`src/rtl/emu_step_ctrl_if.sv`:
```
// Control/status bundle between the host (VIO/testbench) and emu_step_ctrl.
// The host drives the run controls and the emulator's measured outputs; the controller drives the rest.
interface emu_step_ctrl_if #(
    parameter int unsigned N_CH  = 2,
    parameter int unsigned WIDTH = 16,
    parameter int unsigned DEPTH = 32
);
    localparam int unsigned NS_W  = $clog2(DEPTH + 1);
    localparam int unsigned AW    = (DEPTH > 1) ? $clog2(DEPTH) : 1;
    localparam int unsigned CH_W  = (N_CH > 1) ? $clog2(N_CH) : 1;
    localparam int unsigned ROW_W = N_CH * WIDTH;

    logic              start;
    logic              abort;
    logic [NS_W-1:0]   num_steps;
    logic [WIDTH-1:0]  tol;
    logic              load_en;
    logic [AW-1:0]     load_addr;
    logic [ROW_W-1:0]  load_data;
    logic [ROW_W-1:0]  meas_in;
    logic              go_vio;
    logic              rst_vio;
    logic              busy;
    logic              done;
    logic              pass;
    logic [15:0]       err_count;
    logic [AW-1:0]     err_step;
    logic [CH_W-1:0]   err_ch;
    logic [AW-1:0]     step_idx;

    modport master (
        output start, abort, num_steps, tol, load_en, load_addr, load_data, meas_in,
        input  go_vio, rst_vio, busy, done, pass, err_count, err_step, err_ch, step_idx
    );

    modport slave (
        input  start, abort, num_steps, tol, load_en, load_addr, load_data, meas_in,
        output go_vio, rst_vio, busy, done, pass, err_count, err_step, err_ch, step_idx
    );
endinterface

```
`src/rtl/emu_step_ctrl.sv`:
```
// Reset/step sequencer for an analog emulator with per-step tolerance checks against an internal table.
// Optional EMU_STEP_CTRL_STOP_ON_FAIL_EN: end the run at the first CHECK that sees any mismatch.
module emu_step_ctrl #(
    parameter int unsigned N_CH       = 2,
    parameter int unsigned WIDTH      = 16,
    parameter int unsigned DEPTH      = 32,
    parameter int unsigned RST_CYCLES = 4,
    parameter int unsigned GO_HI      = 1,
    parameter int unsigned GO_LO      = 1,
    parameter int unsigned SETTLE     = 2
) (
    input  logic           emu_clk,
    input  logic           emu_rst_n,
    emu_step_ctrl_if.slave bus
);
    localparam int unsigned NS_W    = $clog2(DEPTH + 1);
    localparam int unsigned AW      = (DEPTH > 1) ? $clog2(DEPTH) : 1;
    localparam int unsigned CH_W    = (N_CH > 1) ? $clog2(N_CH) : 1;
    localparam int unsigned ROW_W   = N_CH * WIDTH;
    localparam int unsigned DW      = WIDTH + 1;
    localparam int unsigned MAX_A   = (RST_CYCLES > GO_HI) ? RST_CYCLES : GO_HI;
    localparam int unsigned MAX_B   = (GO_LO > SETTLE) ? GO_LO : SETTLE;
    localparam int unsigned CNT_MAX = (MAX_A > MAX_B) ? MAX_A : MAX_B;
    localparam int unsigned CNT_W   = $clog2(CNT_MAX + 1);

    localparam logic [CNT_W-1:0] RST_LOAD    = CNT_W'(RST_CYCLES - 1);
    localparam logic [CNT_W-1:0] GO_HI_LOAD  = CNT_W'(GO_HI - 1);
    localparam logic [CNT_W-1:0] GO_LO_LOAD  = CNT_W'(GO_LO - 1);
    localparam logic [CNT_W-1:0] SETTLE_LOAD = CNT_W'((SETTLE > 0) ? SETTLE - 1 : 0);

    typedef enum logic [3:0] {
        S_IDLE, S_RST, S_PGO_HI, S_PGO_LO, S_SETTLE, S_CHECK, S_GO_HI, S_GO_LO, S_DONE
    } state_t;

    state_t            state_q, state_d;
    logic [CNT_W-1:0]  cnt_q, cnt_d;
    logic [NS_W-1:0]   n_q;
    logic [AW-1:0]     step_idx_q;
    logic              busy_q, done_q, pass_q, go_q, rst_q, err_seen_q;
    logic [15:0]       err_count_q;
    logic [AW-1:0]     err_step_q;
    logic [CH_W-1:0]   err_ch_q;
    logic [N_CH-1:0]   pend_q;
    logic [ROW_W-1:0]  mem_q [DEPTH];

    logic              start_ok_c, cnt_zero_c, last_c;
    logic [NS_W-1:0]   n_clamp_c;
    logic [ROW_W-1:0]  exp_row_c;
    logic [WIDTH-1:0]  meas_ch_c, exp_ch_c;
    logic [DW-1:0]     diff_c, mag_c;
    logic [N_CH-1:0]   fail_c;
    logic [CH_W-1:0]   first_ch_c;
    logic [16:0]       add_c, sum_c;
    logic [15:0]       err_next_c;

    assign start_ok_c = bus.start && !bus.abort && !busy_q && (state_q == S_IDLE || state_q == S_DONE);
    assign cnt_zero_c = (cnt_q == '0);
    assign last_c     = (NS_W'(step_idx_q) == n_q - NS_W'(1));
    assign n_clamp_c  = (bus.num_steps > NS_W'(DEPTH)) ? NS_W'(DEPTH) : bus.num_steps;

    // Per-channel tolerance check; one extra bit keeps meas-exp from overflowing at the extremes
    always_comb begin
        exp_row_c  = mem_q[step_idx_q];
        meas_ch_c  = '0;
        exp_ch_c   = '0;
        diff_c     = '0;
        mag_c      = '0;
        fail_c     = '0;
        first_ch_c = '0;
        for (int c = 0; c < int'(N_CH); c++) begin
            meas_ch_c = bus.meas_in[c*WIDTH +: WIDTH];
            exp_ch_c  = exp_row_c[c*WIDTH +: WIDTH];
            diff_c    = {meas_ch_c[WIDTH-1], meas_ch_c} - {exp_ch_c[WIDTH-1], exp_ch_c};
            mag_c     = diff_c[WIDTH] ? (~diff_c + DW'(1)) : diff_c;
            fail_c[c] = (mag_c > {1'b0, bus.tol});
        end
        for (int c = int'(N_CH) - 1; c >= 0; c--) begin
            if (fail_c[c]) first_ch_c = CH_W'(c);
        end
    end

    // Saturating accumulation of the previous CHECK's failing channels
    always_comb begin
        add_c = '0;
        for (int c = 0; c < int'(N_CH); c++) begin
            add_c = add_c + 17'(pend_q[c]);
        end
        sum_c      = {1'b0, err_count_q} + add_c;
        err_next_c = sum_c[16] ? 16'hFFFF : sum_c[15:0];
    end

    always_comb begin
        state_d = state_q;
        cnt_d   = cnt_q - CNT_W'(1);
        case (state_q)
            S_IDLE, S_DONE: begin
                if (start_ok_c) begin
                    state_d = S_RST;
                    cnt_d   = RST_LOAD;
                end
            end
            S_RST: begin
                if (cnt_zero_c) begin
                    state_d = S_PGO_HI;
                    cnt_d   = GO_HI_LOAD;
                end
            end
            S_PGO_HI, S_GO_HI: begin
                if (cnt_zero_c) begin
                    state_d = (state_q == S_PGO_HI) ? S_PGO_LO : S_GO_LO;
                    cnt_d   = GO_LO_LOAD;
                end
            end
            S_PGO_LO, S_GO_LO: begin
                if (cnt_zero_c) begin
                    if ((state_q == S_PGO_LO) ? (n_q == '0) : last_c) begin
                        state_d = S_DONE;
                    end else begin
                        state_d = (SETTLE == 0) ? S_CHECK : S_SETTLE;
                        cnt_d   = SETTLE_LOAD;
                    end
                end
            end
            S_SETTLE: begin
                if (cnt_zero_c) state_d = S_CHECK;
            end
            S_CHECK: begin
                state_d = S_GO_HI;
                cnt_d   = GO_HI_LOAD;
`ifdef EMU_STEP_CTRL_STOP_ON_FAIL_EN
                if (|fail_c) state_d = S_DONE;
`endif
            end
            default: state_d = S_IDLE;
        endcase
        if (bus.abort) state_d = S_IDLE;
    end

    // Outputs follow the state one cycle behind, so done rises one cycle after DONE entry
    always_ff @(posedge emu_clk or negedge emu_rst_n) begin
        if (!emu_rst_n) begin
            state_q     <= S_IDLE;
            cnt_q       <= '0;
            n_q         <= '0;
            step_idx_q  <= '0;
            busy_q      <= 1'b0;
            done_q      <= 1'b0;
            pass_q      <= 1'b0;
            go_q        <= 1'b0;
            rst_q       <= 1'b1;
            err_seen_q  <= 1'b0;
            err_count_q <= '0;
            err_step_q  <= '0;
            err_ch_q    <= '0;
            pend_q      <= '0;
        end else begin
            state_q <= state_d;
            cnt_q   <= cnt_d;
            if (bus.abort) begin
                go_q        <= 1'b0;
                rst_q       <= 1'b1;
                busy_q      <= 1'b0;
                done_q      <= 1'b0;
                pass_q      <= 1'b0;
                err_count_q <= err_next_c;
                pend_q      <= '0;
            end else if (start_ok_c) begin
                busy_q      <= 1'b1;
                done_q      <= 1'b0;
                pass_q      <= 1'b0;
                go_q        <= 1'b0;
                rst_q       <= 1'b1;
                err_seen_q  <= 1'b0;
                err_count_q <= '0;
                err_step_q  <= '0;
                err_ch_q    <= '0;
                pend_q      <= '0;
                step_idx_q  <= '0;
                n_q         <= n_clamp_c;
            end else begin
                go_q        <= (state_q inside {S_PGO_HI, S_GO_HI});
                rst_q       <= (state_q inside {S_IDLE, S_RST, S_PGO_HI, S_PGO_LO});
                err_count_q <= err_next_c;
                pend_q      <= (state_q == S_CHECK) ? fail_c : '0;
                if (state_q == S_CHECK && |fail_c && !err_seen_q) begin
                    err_seen_q <= 1'b1;
                    err_step_q <= step_idx_q;
                    err_ch_q   <= first_ch_c;
                end
                if (state_q == S_DONE && busy_q) begin
                    busy_q <= 1'b0;
                    done_q <= 1'b1;
                    pass_q <= (err_count_q == '0) && (pend_q == '0);
                end
                if (state_q == S_GO_LO && cnt_zero_c && !last_c) begin
                    step_idx_q <= step_idx_q + AW'(1);
                end
            end
        end
    end

    // Expected-value table; not reset, writable only between runs
    always_ff @(posedge emu_clk) begin
        if (bus.load_en && !busy_q) mem_q[bus.load_addr] <= bus.load_data;
    end

    assign bus.go_vio    = go_q;
    assign bus.rst_vio   = rst_q;
    assign bus.busy      = busy_q;
    assign bus.done      = done_q;
    assign bus.pass      = pass_q;
    assign bus.err_count = err_count_q;
    assign bus.err_step  = err_step_q;
    assign bus.err_ch    = err_ch_q;
    assign bus.step_idx  = step_idx_q;
endmodule

```
`src/flat_wrapper.sv`:
```
// flat-port wrapper written by rule: the top's interface ports become plain ports
module emu_step_ctrl_flat 
#(
    parameter int unsigned N_CH       = 2,
    parameter int unsigned WIDTH      = 16,
    parameter int unsigned DEPTH      = 32,
    parameter int unsigned RST_CYCLES = 4,
    parameter int unsigned GO_HI      = 1,
    parameter int unsigned GO_LO      = 1,
    parameter int unsigned SETTLE     = 2
)
  (emu_clk, emu_rst_n, bus_start, bus_abort, bus_num_steps, bus_tol, bus_load_en, bus_load_addr, bus_load_data, bus_meas_in, bus_go_vio, bus_rst_vio, bus_busy, bus_done, bus_pass, bus_err_count, bus_err_step, bus_err_ch, bus_step_idx);
  emu_step_ctrl_if #(.N_CH(N_CH), .WIDTH(WIDTH), .DEPTH(DEPTH)) bus_i ();
  input  logic emu_clk;
  input  logic emu_rst_n;
  input wire logic [$bits(bus_i.start)-1:0] bus_start;
  input wire logic [$bits(bus_i.abort)-1:0] bus_abort;
  input wire logic [$bits(bus_i.num_steps)-1:0] bus_num_steps;
  input wire logic [$bits(bus_i.tol)-1:0] bus_tol;
  input wire logic [$bits(bus_i.load_en)-1:0] bus_load_en;
  input wire logic [$bits(bus_i.load_addr)-1:0] bus_load_addr;
  input wire logic [$bits(bus_i.load_data)-1:0] bus_load_data;
  input wire logic [$bits(bus_i.meas_in)-1:0] bus_meas_in;
  output wire logic [$bits(bus_i.go_vio)-1:0] bus_go_vio;
  output wire logic [$bits(bus_i.rst_vio)-1:0] bus_rst_vio;
  output wire logic [$bits(bus_i.busy)-1:0] bus_busy;
  output wire logic [$bits(bus_i.done)-1:0] bus_done;
  output wire logic [$bits(bus_i.pass)-1:0] bus_pass;
  output wire logic [$bits(bus_i.err_count)-1:0] bus_err_count;
  output wire logic [$bits(bus_i.err_step)-1:0] bus_err_step;
  output wire logic [$bits(bus_i.err_ch)-1:0] bus_err_ch;
  output wire logic [$bits(bus_i.step_idx)-1:0] bus_step_idx;
  assign bus_i.start = bus_start;
  assign bus_i.abort = bus_abort;
  assign bus_i.num_steps = bus_num_steps;
  assign bus_i.tol = bus_tol;
  assign bus_i.load_en = bus_load_en;
  assign bus_i.load_addr = bus_load_addr;
  assign bus_i.load_data = bus_load_data;
  assign bus_i.meas_in = bus_meas_in;
  assign bus_go_vio = bus_i.go_vio;
  assign bus_rst_vio = bus_i.rst_vio;
  assign bus_busy = bus_i.busy;
  assign bus_done = bus_i.done;
  assign bus_pass = bus_i.pass;
  assign bus_err_count = bus_i.err_count;
  assign bus_err_step = bus_i.err_step;
  assign bus_err_ch = bus_i.err_ch;
  assign bus_step_idx = bus_i.step_idx;
  emu_step_ctrl #(.N_CH(N_CH), .WIDTH(WIDTH), .DEPTH(DEPTH), .RST_CYCLES(RST_CYCLES), .GO_HI(GO_HI), .GO_LO(GO_LO), .SETTLE(SETTLE)) u_core (.emu_clk(emu_clk), .emu_rst_n(emu_rst_n), .bus(bus_i));
endmodule
```
`config.mk`:
```
export PLATFORM = ihp-sg13g2
export DESIGN_NAME = emu_step_ctrl_flat
export DESIGN_NICKNAME = d
export VERILOG_FILES = /design/src/rtl/emu_step_ctrl_if.sv /design/src/rtl/emu_step_ctrl.sv /design/src/flat_wrapper.sv
export SDC_FILE = /design/constraint.sdc
export NUM_CORES = 1
export LEC_CHECK = 0
export BUFFER_PORTS_ARGS = -buffer_cell sg13g2_buf_2
export CORE_ASPECT_RATIO = 1.2
export CORE_MARGIN = 20
export CORE_UTILIZATION = 50
export CTS_CLUSTER_DIAMETER = 150
export DETAILED_ROUTE_END_ITERATION = 7
export PLACE_DENSITY = 0.77
export SYNTH_ARGS = -nofsm -noshare
export SYNTH_HDL_FRONTEND = slang
export SYNTH_SLANG_ARGS = --single-unit
```
`constraint.sdc`:
```
create_clock -name emu_clk -period 6.32 [get_ports emu_clk]
set_clock_uncertainty 0.1 [all_clocks]
set_input_delay 1.896 -clock emu_clk [delete_from_list [all_inputs] [get_ports emu_clk]]
set_output_delay 1.896 -clock emu_clk [all_outputs]
set_load 0.05 [all_outputs]
```
# After elaboration in Yosys (flattened, before gate mapping)
# Memory sizes are Yosys's and may differ from the RTL's.
# Index checks and enable logic that the tools add are counted.
[word_totals] ram_bits=1024 inputBits=96 output_inout_bits=32 mem_bits_ro=0 mem_count=1 elab_cells=127 ff_bits=48 latchBits=0
[classes] n_reduce_logical=34 addsub=9 bitwise_logic=3 n_eq_ne=14 div=0 magnitude_cmp=3 multipliers=0 shift=0 n_mux=49
[mem_list] memory="u_core.mem_q" words=32 width=32 read_ports=1 rd_ports_with_merged_regs=0 wr=1 line_no="emu_step_ctrl.sv:44" text="logic [ROW_W-1:0] mem_q [DEPTH];"
[ops] op="$mux W16" n=3
[ops] op="$add A17 B1 Y17 const B" n=2
[ops] op="$gt A17 B16 Y1" n=2
[ops] op="$mux W17" n=2
[ops] op="$not A17 Y17" n=2
[ops] op="$sub A16 B16 Y17" n=2
[ops] op="$mux W4" n=7
[ops] op="$pmux W4 S6" n=1
[ops] op="$mux W1" n=22
[ops] op="$mux W5" n=4
[ops] op="$add A16 B17 Y17" n=1
[ops] op="$eq A4 B3 Y1 const B" n=4
[ops] op="$logic_not A16 Y1" n=1
[ops] op="$mux W3" n=5
[ops] op="$ne A3 B2 Y1 const B" n=5
[ops] op="$pmux W3 S4" n=1
[ops] op="$logic_and A1 B1 Y1" n=10
[ops] op="$eq A4 B2 Y1 const B" n=2
[ops] op="$reduce_or A2 Y1" n=4
[ops] op="$eq A5 B6 Y1" n=1
[ops] op="$gt A6 B6 Y1 const B" n=1
[ops] op="$logic_not A6 Y1" n=1
[ops] op="$mux W2" n=3
[ops] op="$mux W6" n=1
[ops] op="18 further kinds" n=25

# Depth between registers and ports, before layout
# Gate-level depths: netlist (run 1).
# An unclocked memory read counts as a cell.
[logic_depth] depth_word=11 mapped_depth=31 mapped_depth_nobuf=20

# Worst setup path after synthesis (run 1)
# Ideal clock, no wire load.
[synth_timing] path_type="in2reg" start="input bus_meas_in[2]" end="register u_core.err_step_q[3] (netlist: u_core.bus.err_step[3])" path_slack_ns=1.587 n_path_buf=8 path_stages=25 t_arrival_ns=4.513 t_required_ns=6.100 setup_time_ns=0.120 cell_sequence="buf_1 > xnor2_1 > buf_2 > o21ai_1 > o21ai_1 > buf_2 > a21o_1 > buf_4 > a221oi_1 > nand3b_1 > buf_8 > a21o_1 > buf_2 > a221oi_1 > nand4_1 > buf_4 > and3_1 > o21ai_1 > nand4_1 > a22oi_1 > nand3_1 > a221oi_1 > buf_2 > nor2_2 > mux2_1"
[synth_via] elab_chain_cells=10
[synth_lines] element="from (decl)" line_no="flat_wrapper.sv:23" text="input wire logic [$bits(bus_i.meas_in)-1:0] bus_meas_in;"
[synth_lines] element="$sub A16 B16 Y17 (*)" line_no="emu_step_ctrl.sv:73" text="diff_c = {meas_ch_c[WIDTH-1], meas_ch_c} - {exp_ch_c[WIDTH-1], exp_ch_c};"
[synth_lines] element="$not A17 Y17" line_no="emu_step_ctrl.sv:74" text="mag_c = diff_c[WIDTH] ? (~diff_c + DW'(1)) : diff_c;"
[synth_lines] element="$add A17 B1 Y17" line_no="emu_step_ctrl.sv:74"
[synth_lines] element="$mux W17 (*)" line_no="emu_step_ctrl.sv:74"
[synth_lines] element="$gt A17 B16 Y1 (*)" line_no="emu_step_ctrl.sv:75" text="fail_c[c] = (mag_c > {1'b0, bus.tol});"
[synth_lines] element="$reduce_or A2 Y1 (*)" line_no="emu_step_ctrl.sv:185" text="if (state_q == S_CHECK && |fail_c && !err_seen_q) begin"
[synth_lines] element="$logic_and A1 B1 Y1 (*) (2 in series)" line_no="emu_step_ctrl.sv:185"
[synth_lines] element="$reduce_bool A2 Y1 (no line) (*)"
[synth_lines] element="$reduce_and A2 Y1 (no line) (*)"
[synth_lines] element="to (signal assigned)" line_no="emu_step_ctrl.sv:187" text="err_step_q <= step_idx_q;"
[synth_lines] element="to (decl)" line_no="emu_step_ctrl.sv:41" text="logic [AW-1:0] err_step_q;"
# Every way passes the cells marked *; elsewhere a longest branch is shown, timed or not.
# A chain may end at the register's enable or synchronous reset.

# Worst setup path in the final report (run 1)
[layout_timing] start="register u_core.step_idx_q[1] (netlist: u_core.bus.step_idx[1])" end="register u_core.err_step_q[2] (netlist: u_core.bus.err_step[2])"
[layout_via] elab_chain_cells=11 elab_cells_between_ends=16 cone_classes="4 x add/sub; 2 x order compare; 2 x mux; 2 x bitwise; 5 x reduce/logical; 1 x memory"
[layout_lines] element="from (decl)" line_no="emu_step_ctrl.sv:38" text="logic [AW-1:0] step_idx_q;"
[layout_lines] element="from (signal assigned)" line_no="emu_step_ctrl.sv:196" text="step_idx_q <= step_idx_q + AW'(1);"
[layout_lines] element="$mem_v2 Z32 W32 (*)"
[layout_lines] element="$sub A16 B16 Y17" line_no="emu_step_ctrl.sv:73"
[layout_lines] element="$not A17 Y17" line_no="emu_step_ctrl.sv:74"
[layout_lines] element="$add A17 B1 Y17" line_no="emu_step_ctrl.sv:74"
[layout_lines] element="$mux W17" line_no="emu_step_ctrl.sv:74"
[layout_lines] element="$gt A17 B16 Y1" line_no="emu_step_ctrl.sv:75"
[layout_lines] element="$reduce_or A2 Y1 (*)" line_no="emu_step_ctrl.sv:185"
[layout_lines] element="$logic_and A1 B1 Y1 (*) (2 in series)" line_no="emu_step_ctrl.sv:185"
[layout_lines] element="$reduce_bool A2 Y1 (no line) (*)"
[layout_lines] element="$reduce_and A2 Y1 (no line) (*)"
# Marked as above.

==> out/results.tsv, run 1 <==
metric	value	unit
route.metal4.wl	8809	µm
firstDrtPassIters	5	
metal3_length	98690	µm
root_buffer	buf_16	
cts_tree	built	
fin_util	58.06	%
antenna_found_initial	4	
maxCapViolCount	0	
die_width	450.2	µm
cpLargestDelayFamily	simple AND/OR/NAND/NOR gates	
clk_latency	0.42	ns
finalHoldViolCount	0	
nFillCells	9610	
place_inst	5511	
fin_crit_sh	90.12	%
routed_wl	219100	µm
dieArea	239600	µm²
layout_commonest_cell	mux2_1	
place_congestion	0.5118	
clk_pin_slew_worst_paths	0.03	ns
violations	max-fanout violations	
ys_seq_area_share	52.02	%
first_iter_violations	2353	
p_leak	6060	nW
fin_ws	0.6243	ns
fin_cells	5700	
fin_area	116100	µm²
synth_area	101000	µm²
cts-resized-gates	0	
syn2layout_area_growth	14.96	%
power	21.32	mW
cts.path.max_buffers	4	
criticalPathCategory	reg2reg	
final_cell_mix	1220 x mux2_1, 1072 x dfrbpq_1, 1024 x tiehi, 454 x buf_1, 204 x nor2_1	
vias	37620	
clock.fmax	175.6	MHz
crit_path_end_kind	flip-flop	
yosysUniqueCellTypes	40	
core_area	199900	µm²
r2r_cells	24	
maxSlewHeadroom	53.40	%
placed_cell_area	107500	µm²
routedWlPerCell	38.44	µm
grtUsageTotal	11.62	%
start_util	50.50	%
setup_tns	0	ns
crit_chain	buf_1 -> buf_1 -> buf_1 -> buf_1 -> mux2_1 -> a221oi_1 -> nand3b_1 -> nand2_1 -> buf_1 -> xnor2_1 -> and4_1 -> a221oi_1 -> nand2_1 -> nor4_1 -> nor4_1 -> a221oi_1 -> and4_1 -> and4_1 -> a21oi_1 -> a221oi_1 -> a22oi_1 -> a221oi_1 -> nor2_2 -> mux2_1	
cp.arrival	5.88	ns
ir_drop	0.002936	V
critPathSlowestCell	nor4_1	
ys_seq_elements	1072	
crit_cells	24	
drv_fanout	1	
viasPerCell	6.601	
setup_viol	0	
synth_warnings	1	
clock_sinks	1072	
powerDensity	183.7	nW/µm²
path_buf_inv	5	
postSynthAreaPerCell	22.96	µm²
wl_metal2	111300	µm
dp_worst_setup_slack	0.5957	ns
die_h	532.2	µm
r2r_start	u_core.bus.step_idx[1]	
grt_pass1_vias	38500	
dp_hpwl	166100	µm
slew_viol_final	0	
pin_count	128	
cts_htree_levels	5	
critPathLaunch	u_core.bus.step_idx[1]	
layout.nets	5792	
cp_max_fo	8	
critPathRequiredTime	6.51	ns
worst_pin_slew	1.169	ns
tap-cell-count	0	
cp_slowest_stage_delay	0.56	ns
reg2reg_to	u_core.bus.err_step[2]	
ant_nets	0	
num_rows	129	
drc	0	
period_needed	5.696	ns
grt_setup_unrepaired	no	
synth-main-ff-cell	dfrbpq_1	
cts_hold_buf	0	
whs	0.2025	ns
cts_setup_buffers	0	
grt_overflow	0	
cp-endpoint	u_core.bus.err_step[2]	
status	complete, but fails checks	
syn-instance-count	4396	
port_buffers	127	
cts_buffers	183	
grt_first_pass_wirelength	316600	µm
drive_above_1_share	6.912	%
rrSetupSlack	0.62	ns
cp-start-kind	flip-flop	
antenna_cells	0	
grt_max_degree	17	
hold_path_class	reg2reg	
-- area by class of cell --
cell class	count	area (µm²)	area share (%)
clock buffers	189	8573	7.387
inverters	76	417.3	0.3596
multi-input cells	2704	42170	36.34
flip-flops and latches	1072	52520	45.25
tie cells	1024	7432	6.404
repair buffers	635	4942	4.259
-- where the power goes --
group / internal [mW] / switching [mW]
Sequential: 11.0 / 0.491
Clock: 4.35 / 2.13
Combinational: 1.70 / 1.61
Total: 17.1 / 4.23
-- worst min-delay path by stage --
| stage | start | slack, ns | to | cells past startpoint |
|---|---|---|---|---|
| 2_1_floorplan | u_core.n_q[3] | 0.18 | u_core.n_q[3] | 2 |
| 3_3_place_gp | u_core.bus.err_ch | 0.18 | u_core.bus.err_ch | 2 |
| 3_5_place_dp | u_core.bus.err_ch | 0.20 | u_core.bus.err_ch | 2 |
| 4_1_cts | u_core.bus.err_ch | 0.21 | u_core.bus.err_ch | 2 |
| 5_1_grt | u_core.bus.pass | 0.22 | u_core.bus.pass | 2 |
| 6_report | u_core.bus.err_ch | 0.20 | u_core.bus.err_ch | 2 |
-- tightest hold or removal path: cells and delay by family (launching register included) --
| kind | cells | cell delay (ns) |
|---|---|---|
| flops | 1 | 0.18 |
| compound gates | 1 | 0.05 |
| simple gates | 1 | 0.04 |
-- Yosys cell counts, drive strengths merged (51+ instances only) --
| library cell | instances | share of area [%] |
|---|---|---|
| nand3 | 65 | 0.58 |
| nand2b | 66 | 0.59 |
| mux4 | 186 | 7.0 |
| dfrbpq | 1072 | 52 |
| nor2 | 209 | 1.5 |
| nor3 | 70 | 0.67 |
| a221oi | 75 | 1.1 |
| mux2 | 1220 | 22 |
| buf | 543 | 5.8 |
| xnor2 | 70 | 1.0 |
| nand2 | 115 | 0.84 |
| a21oi | 116 | 1.1 |
| o21ai | 122 | 1.1 |
| a22oi | 51 | 0.55 |
| inv | 76 | 0.41 |
| and2 | 58 | 0.52 |
-- state kept, by name (all words and copies together), names as in the netlist --
signal and count:
u_core.bus.step_idx 5, u_core.bus.rst_vio 1, u_core.cnt_q 3, u_core.mem_q 1024, u_core.bus.err_count 16, u_core.bus.busy 1, u_core.bus.done 1, u_core.bus.pass 1
u_core.bus.go_vio 1, u_core.err_seen_q 1, u_core.bus.err_step 5, u_core.bus.err_ch 1, u_core.state_q 4, u_core.pend_q 2, u_core.n_q 6
-- kinds of logic (layout without fill, tap and decap cells) --
kind of cell	after synthesis	in the layout	synth area share (%)
compound gates	404	404	4.279
xor+xnor	85	85	1.222
buf+inv	619	900	6.199
flops	1072	1072	52.02
mux	1406	1406	28.95
other cells	1	1024	0.007189
simple gates	809	809	7.322
-- routing by layer --
| layer | GRT usage (%) | part of all wire [%] |
|---|---|---|
| Metal3 | 18.84 | 45 |
| Metal4 | 0.3506 | 4.0 |
| Metal5 | 0 | 0.13 |
| Metal2 | 28.22 | 51 |
(Power assumes the default switching activity.)
==> run 2, diff against run 1 <==
--- a/config.mk
+++ b/config.mk
@@ -11,6 +11,7 @@
 export CORE_UTILIZATION = 50
 export CTS_CLUSTER_DIAMETER = 150
 export DETAILED_ROUTE_END_ITERATION = 7
+export GPL_TIMING_DRIVEN = 0
 export PLACE_DENSITY = 0.77
 export SYNTH_ARGS = -nofsm -noshare
 export SYNTH_HDL_FRONTEND = slang
==> out/results.tsv, run 2 (same netlist as run 1, synthesis figures left out) <==
metric	value	unit	change
status	complete, but fails checks		unchanged
violations	max-fanout violations		unchanged
die_width	450.2	µm	unchanged
antenna_cells	0		unchanged
worst_pin_slew	0.7315	ns	was 1.169 ns
setup_viol	0		unchanged
first_iter_violations	3644		was 2353
antenna_found_initial	5		was 4
viasPerCell	6.902		was 6.601
multi_input_area	42230	µm²	was 42170 µm²
grt_max_degree	17		unchanged
metal3_length	123000	µm	was 98690 µm
place_congestion	0.5191		was 0.5118
clk_latency	0.44	ns	was 0.42 ns
ant_nets	0		unchanged
hold_path_class	reg2reg		unchanged
route.metal4.wl	26090	µm	was 8809 µm
start_util	50.50	%	unchanged
root_buffer	buf_16		unchanged
fin_cells	6008		was 5700
rrSetupSlack	0.22	ns	was 0.62 ns
holdPathStages	2		unchanged
grt_pass1_vias	40350		was 38500
largest_reg_flops	1024		unchanged
fin_crit_sh	96.47	%	was 90.12%
port_buffers	63		was 127
nFillCells	9374		was 9610
r2r_cells	34		was 24
syn2layout_area_growth	19.17	%	was 14.96%
die_h	532.2	µm	unchanged
clock_sinks	1072		unchanged
grt_first_pass_wirelength	380700	µm	was 316600 µm
cts_buffers	183		unchanged
clk_pin_slew_worst_paths	0.03	ns	about the same
layout_commonest_cell	mux2_1		unchanged
seq_area	52520	µm²	about the same
num_rows	129		unchanged
place_inst	5811		was 5511
path_buf_inv	14		was 5
routedWlPerCell	46.66	µm	was 38.44 µm
regMostFlops	u_core.mem_q		unchanged
whs	0.2023	ns	was 0.2025 ns
crit_path_end_kind	flip-flop		unchanged
cp-start-kind	flip-flop		unchanged
cts_tree	built		unchanged
reg2reg_to	u_core.bus.err_step[3]		was u_core.bus.err_step[2]
finalHoldViolCount	0		unchanged
cp_slowest_stage_delay	0.53	ns	was 0.56 ns
cts_htree_levels	5		unchanged
layout.nets	6100		was 5792
dp_hpwl	217600	µm	was 166100 µm
critPathRequiredTime	6.50	ns	was 6.51 ns
drive_above_1_share	8.605	%	was 6.912%
cp_max_fo	8		unchanged
powerDensity	181.6	nW/µm²	was 183.7 nW/µm²
clock.fmax	164.0	MHz	was 175.6 MHz
core_area	199900	µm²	unchanged
maxCapViolCount	0		unchanged
grt_overflow	0		unchanged
criticalPathCategory	reg2reg		unchanged
r2r_start	u_core.bus.step_idx[0]		was u_core.bus.step_idx[1]
period_needed	6.097	ns	was 5.696 ns
setup_tns	0	ns	unchanged
wl_metal2	130100	µm	was 111300 µm
maxSlewHeadroom	70.82	%	was 53.40%
firstDrtPassIters	5		unchanged
ir_drop	0.004774	V	was 0.002936 V
hold_end	u_core.bus.err_ch		unchanged
vias	41470		was 37620
cpLargestDelayFamily	buffers and inverters		was simple AND/OR/NAND/NOR gates
drc	0		unchanged
routed_wl	280300	µm	was 219100 µm
p_leak	5891	nW	was 6060 nW
critPathSlowestCell	a221oi_1		was nor4_1
hold_start	u_core.bus.err_ch		unchanged
pin_count	128		unchanged
cts.path.max_buffers	4		unchanged
drv_fanout	1		unchanged
final_cell_mix	1220 x mux2_1, 1071 x dfrbpq_1, 1024 x tiehi, 648 x buf_1, 211 x buf_16		was 1220 x mux2_1, 1072 x dfrbpq_1, 1024 x tiehi, 454 x buf_1, 204 x nor2_1
tap-cell-count	0		unchanged
grtUsageTotal	14.81	%	was 11.62%
slew_viol_final	0		unchanged
critPathLaunch	u_core.bus.step_idx[0]		was u_core.bus.step_idx[1]
dieArea	239600	µm²	unchanged
crit_top_cell	buf_2		
cp.arrival	6.28	ns	was 5.88 ns
==> run 2: per-stage QoR <==
step	power (mW)	setup slack (ns)	utilization [%]	instance area, µm²
after detailed placement	15.21	-2.221	55.70	111300
after CTS	21.67	0.004782	60.12	120200
after global placement	14.95	0.5861	54.51	108900
after floorplan	14.10	1.587	-	108400
after global routing	22.35	-0.01322	60.19	120300
final	21.85	0.2231	60.19	120300
==> run 2: report_power, final <==
group          internal [mW]  total, mW  switching (mW)
Combinational           1.91       3.76            1.85
Sequential              11.0       11.5           0.501
Clock                   4.35       6.55            2.20
Total                   17.3       21.8            4.55
==> run 2: worst max-delay path by stage <==
stage                                  end  slack (ns)  cells past startpoint
floorplan           u_core.bus.err_step[3]        1.59                     25
global placement    u_core.bus.err_step[3]        0.59                     25
detailed placement  u_core.bus.err_step[3]       -2.22                     37
CTS                 u_core.bus.err_step[3]       0.005                     38
global route        u_core.bus.err_step[3]       -0.01                     36
finish              u_core.bus.err_step[3]        0.22                     34
==> run 2: cell type report <==
class                           instances  share of cell area [%]
Multi-Input combinational cell       2704                   35.10
Clock buffer                          189                   7.126
Timing Repair Buffer                  400                   2.740
Buffer                                543                   4.855
Sequential cell                      1072                   43.65
Inverter                               76                  0.3469
Tie cell                             1024                   6.178
==> run 2: worst reg2reg max path, delay by kind of cell, from the launching register on <==
family / cells / stage delay (ns)
buf+inv: 14 / 2.36
simple gates: 12 / 1.83
flops: 1 / 0.20
compound gates: 7 / 1.31
mux: 1 / 0.15
==> run 2: layer usage <==
layer   up-vias  GRT usage (%)  share of wire [%]
Metal4       60          2.677                9.3
Metal3     2103          23.43                 44
Metal5        -         0.1510               0.42
Metal1    19030              -                  -
Metal2    20280          34.28                 46
==> run 2: repair_timing <==
action	in CTS	in global routing
hold buffers	0	0
gates cloned	0	0
endpoints found under the setup margin	9	7
gates resized for setup	74	25
setup buffers	4	4
pin swaps	4	4
==> run 3, diff against run 2 <==
--- a/config.mk
+++ b/config.mk
@@ -5,6 +5,7 @@
 export SDC_FILE = /design/constraint.sdc
 export NUM_CORES = 1
 export LEC_CHECK = 0
+export ABC_AREA = 1
 export BUFFER_PORTS_ARGS = -buffer_cell sg13g2_buf_2
 export CORE_ASPECT_RATIO = 1.2
 export CORE_MARGIN = 20
==> out/results.tsv, run 3 <==
metric	value	unit	change
power	21.56	mW	was 21.85 mW
regMostFlops	u_core.mem_q		unchanged
clock_sinks	1072		unchanged
cts_tree	built		unchanged
grtUsageTotal	19.29	%	was 14.81%
violations	max-fanout violations		unchanged
postSynthAreaPerCell	16.03	µm²	was 22.96 µm²
fin_util	61.89	%	was 60.19%
fin_crit_sh	97.67	%	was 96.47%
layout_commonest_cell	nand2_1		was mux2_1
num_rows	128		was 129
p_leak	5547	nW	was 5891 nW
fin_area	121700	µm²	was 120300 µm²
critPathLaunch	u_core.bus.step_idx[0]		unchanged
yosysUniqueCellTypes	37		was 40
cts.path.max_buffers	4		unchanged
crit_path_end_kind	flip-flop		unchanged
synth_top_cell_by_area	dfrbpq_1		unchanged
criticalPathCategory	reg2reg		unchanged
dp_hpwl	288900	µm	was 217600 µm
start_util	50.52	%	was 50.50%
reg2reg_to	u_core.bus.err_step[1]		was u_core.bus.err_step[3]
firstDrtPassIters	5		unchanged
cp_slowest_stage_delay	0.26	ns	was 0.53 ns
whs	0.1869	ns	was 0.2023 ns
cp-start-kind	flip-flop		unchanged
nFillCells	9809		was 9374
place_congestion	0.5570		was 0.5191
vias	56050		was 41470
p_comb_share	13.6	%	was 17.2%
cp.arrival	6.37	ns	was 6.28 ns
clk_latency	0.43	ns	was 0.44 ns
root_buffer	buf_16		unchanged
drc	0		unchanged
rrSetupSlack	0.15	ns	was 0.22 ns
ys_seq_elements	1072		unchanged
clk_pin_slew_worst_paths	0.03	ns	about the same
synth-main-ff-cell	dfrbpq_1		unchanged
r2r_start	u_core.bus.step_idx[0]		unchanged
syn2layout_area_growth	22.50	%	was 19.17%
placed_cell_area	111700	µm²	was 111300 µm²
cts_htree_levels	5		unchanged
drv_fanout	1		unchanged
period_needed	6.173	ns	was 6.097 ns
ys_seq_area_share	52.85	%	was 52.02%
setup_viol	0		unchanged
internal_power	16.99	mW	was 17.29 mW
p_sw	4.566	mW	was 4.550 mW
drive_above_1_share	9.355	%	was 8.605%
cts_buffers	183		unchanged
hold_path_class	reg2reg		unchanged
worst_pin_slew	0.6184	ns	was 0.7315 ns
synth_area	99380	µm²	was 101000 µm²
switching_share	21.18	%	was 20.82%
grt_max_degree	17		unchanged
ir_drop	0.006735	V	was 0.004774 V
r2r_cells	55		was 34
tap-cell-count	0		unchanged
viasPerCell	6.935		was 6.902
cts_hold_buf	0		unchanged
grt_first_pass_wirelength	483800	µm	was 380700 µm
netlist_top_cells_area	dfrbpq_1 53%, o21ai_1 12%, nand2_1 10%		was dfrbpq_1 52%, mux2_1 22%, mux4_1 7.0%
maxCapViolCount	0		unchanged
crit_top_cell	nand2_2		was buf_2
critPathSlowestCell	o21ai_1		was a221oi_1
routedWlPerCell	45.09	µm	was 46.66 µm
core_area	196700	µm²	was 199900 µm²
powerDensity	177.1	nW/µm²	was 181.6 nW/µm²
fin_ws	0.1471	ns	was 0.2231 ns
maxSlewHeadroom	75.34	%	was 70.82%
setup_tns	0	ns	unchanged
synth_warnings	1		unchanged
clock.fmax	162.0	MHz	was 164.0 MHz
ant_nets	0		unchanged
p_seq_share	55.8	%	was 52.8%
port_buffers	121		was 63
final_cell_mix	1380 x nand2_1, 1290 x o21ai_1, 1070 x dfrbpq_1, 1024 x tiehi, 745 x buf_1		was 1220 x mux2_1, 1071 x dfrbpq_1, 1024 x tiehi, 648 x buf_1, 211 x buf_16
layout.nets	8173		was 6100
grt_overflow	0		unchanged
status	complete, but fails checks		unchanged
pin_count	128		unchanged
cp-endpoint	u_core.bus.err_step[1]		was u_core.bus.err_step[3]
slew_viol_final	0		unchanged
dieArea	236200	µm²	was 239600 µm²
place_inst	7866		was 5811
synth.most_common_cell	nand2_1		was mux2_1
critPathRequiredTime	6.51	ns	was 6.50 ns
cp_max_fo	8		unchanged
fin_cells	8082		was 6008
die_width	447.0	µm	was 450.2 µm
syn-instance-count	6198		was 4396
antenna_found_initial	2		was 5
routed_wl	364400	µm	was 280300 µm
grt_pass1_vias	49980		was 40350
first_iter_violations	7238		was 3644
die_h	528.4	µm	was 532.2 µm
largest_reg_flops	1024		unchanged
p_clk_share	30.6	%	was 30.0%
synth_top_cells_by_count	1382 x nand2_1, 1290 x o21ai_1, 1072 x dfrbpq_1		was 1220 x mux2_1, 1072 x dfrbpq_1, 383 x buf_1
dp_worst_setup_slack	-4.266	ns	was -2.221 ns
finalHoldViolCount	0		unchanged
synth_top_area_share	52.85	%	was 52.02%
-- run 3: cell families after synthesis --
kind of cell / Yosys count / synth area share, %
AOI/OAI and AO/OA: 1818 / 17.00
xor gates and xnor gates: 71 / 1.037
buffers and inverters: 868 / 9.147
DFF: 1072 / 52.85
muxes: 83 / 1.515
other: 1 / 0.007303
and+or+nand+nor: 2285 / 18.44
-- run 3: power by group through the flow --
stage          clock network [mW]  registers (mW)  logic [mW]
5_1_grt                      6.74            12.1        3.20
4_1_cts                      6.49            12.0        2.81
6_report                     6.61            12.0        2.93
3_5_place_dp                    0            12.0        2.74
3_3_place_gp                    0            12.0        2.57
2_1_floorplan                   0            11.9        2.03
-- run 3: worst min-delay path by stage --
stage	from	cells after the start	end	slack [ns]
final	u_core.mem_q[12][13]	2	u_core.mem_q[12][13]	0.19
after floorplan	u_core.mem_q[20][24]	2	u_core.mem_q[20][24]	0.17
after global placement	u_core.mem_q[21][18]	2	u_core.mem_q[21][18]	0.17
after global routing	u_core.mem_q[8][18]	2	u_core.mem_q[8][18]	0.19
after CTS	u_core.mem_q[3][4]	2	u_core.mem_q[3][4]	0.19
after detailed placement	u_core.mem_q[18][28]	2	u_core.mem_q[18][28]	0.18
-- run 3: critical path, delay by kind of cell (launching register included) --
kind / cells / cell delay, ns
buf+inv: 22 / 3.02
simple gates: 26 / 1.73
compound gates: 6 / 0.89
flops: 1 / 0.19
xor+xnor: 1 / 0.10
-- run 3: layout make-up --
class	count	area [µm²]	share of cell area, %
clock buffers	189	8573	7.042
tie cells	1024	7432	6.105
multi-input cells	4257	37830	31.07
repair buffers	671	6238	5.124
diodes	1	5.443	0.004471
flip-flops and latches	1072	52520	43.14
inverters	327	1825	1.499
plain buffers	541	7319	6.012
-- run 3: timing repair --
item,4_1_cts,5_1_grt
setup buffers,17,9
pin swaps,21,19
endpoints found under the setup margin,18,9
resized for setup,201,72
-- run 3: per-layer routing --
layer | vias to the layer above | wire (µm) | global-route usage, % | share of wire, %
Metal1 | 24220 | - | - | -
Metal2 | 26280 | 139800 | 41.87 | 38
Metal3 | 5234 | 148500 | 28.62 | 41
Metal5 | - | 3624 | 0.2592 | 0.99
Metal4 | 319 | 72550 | 8.543 | 20
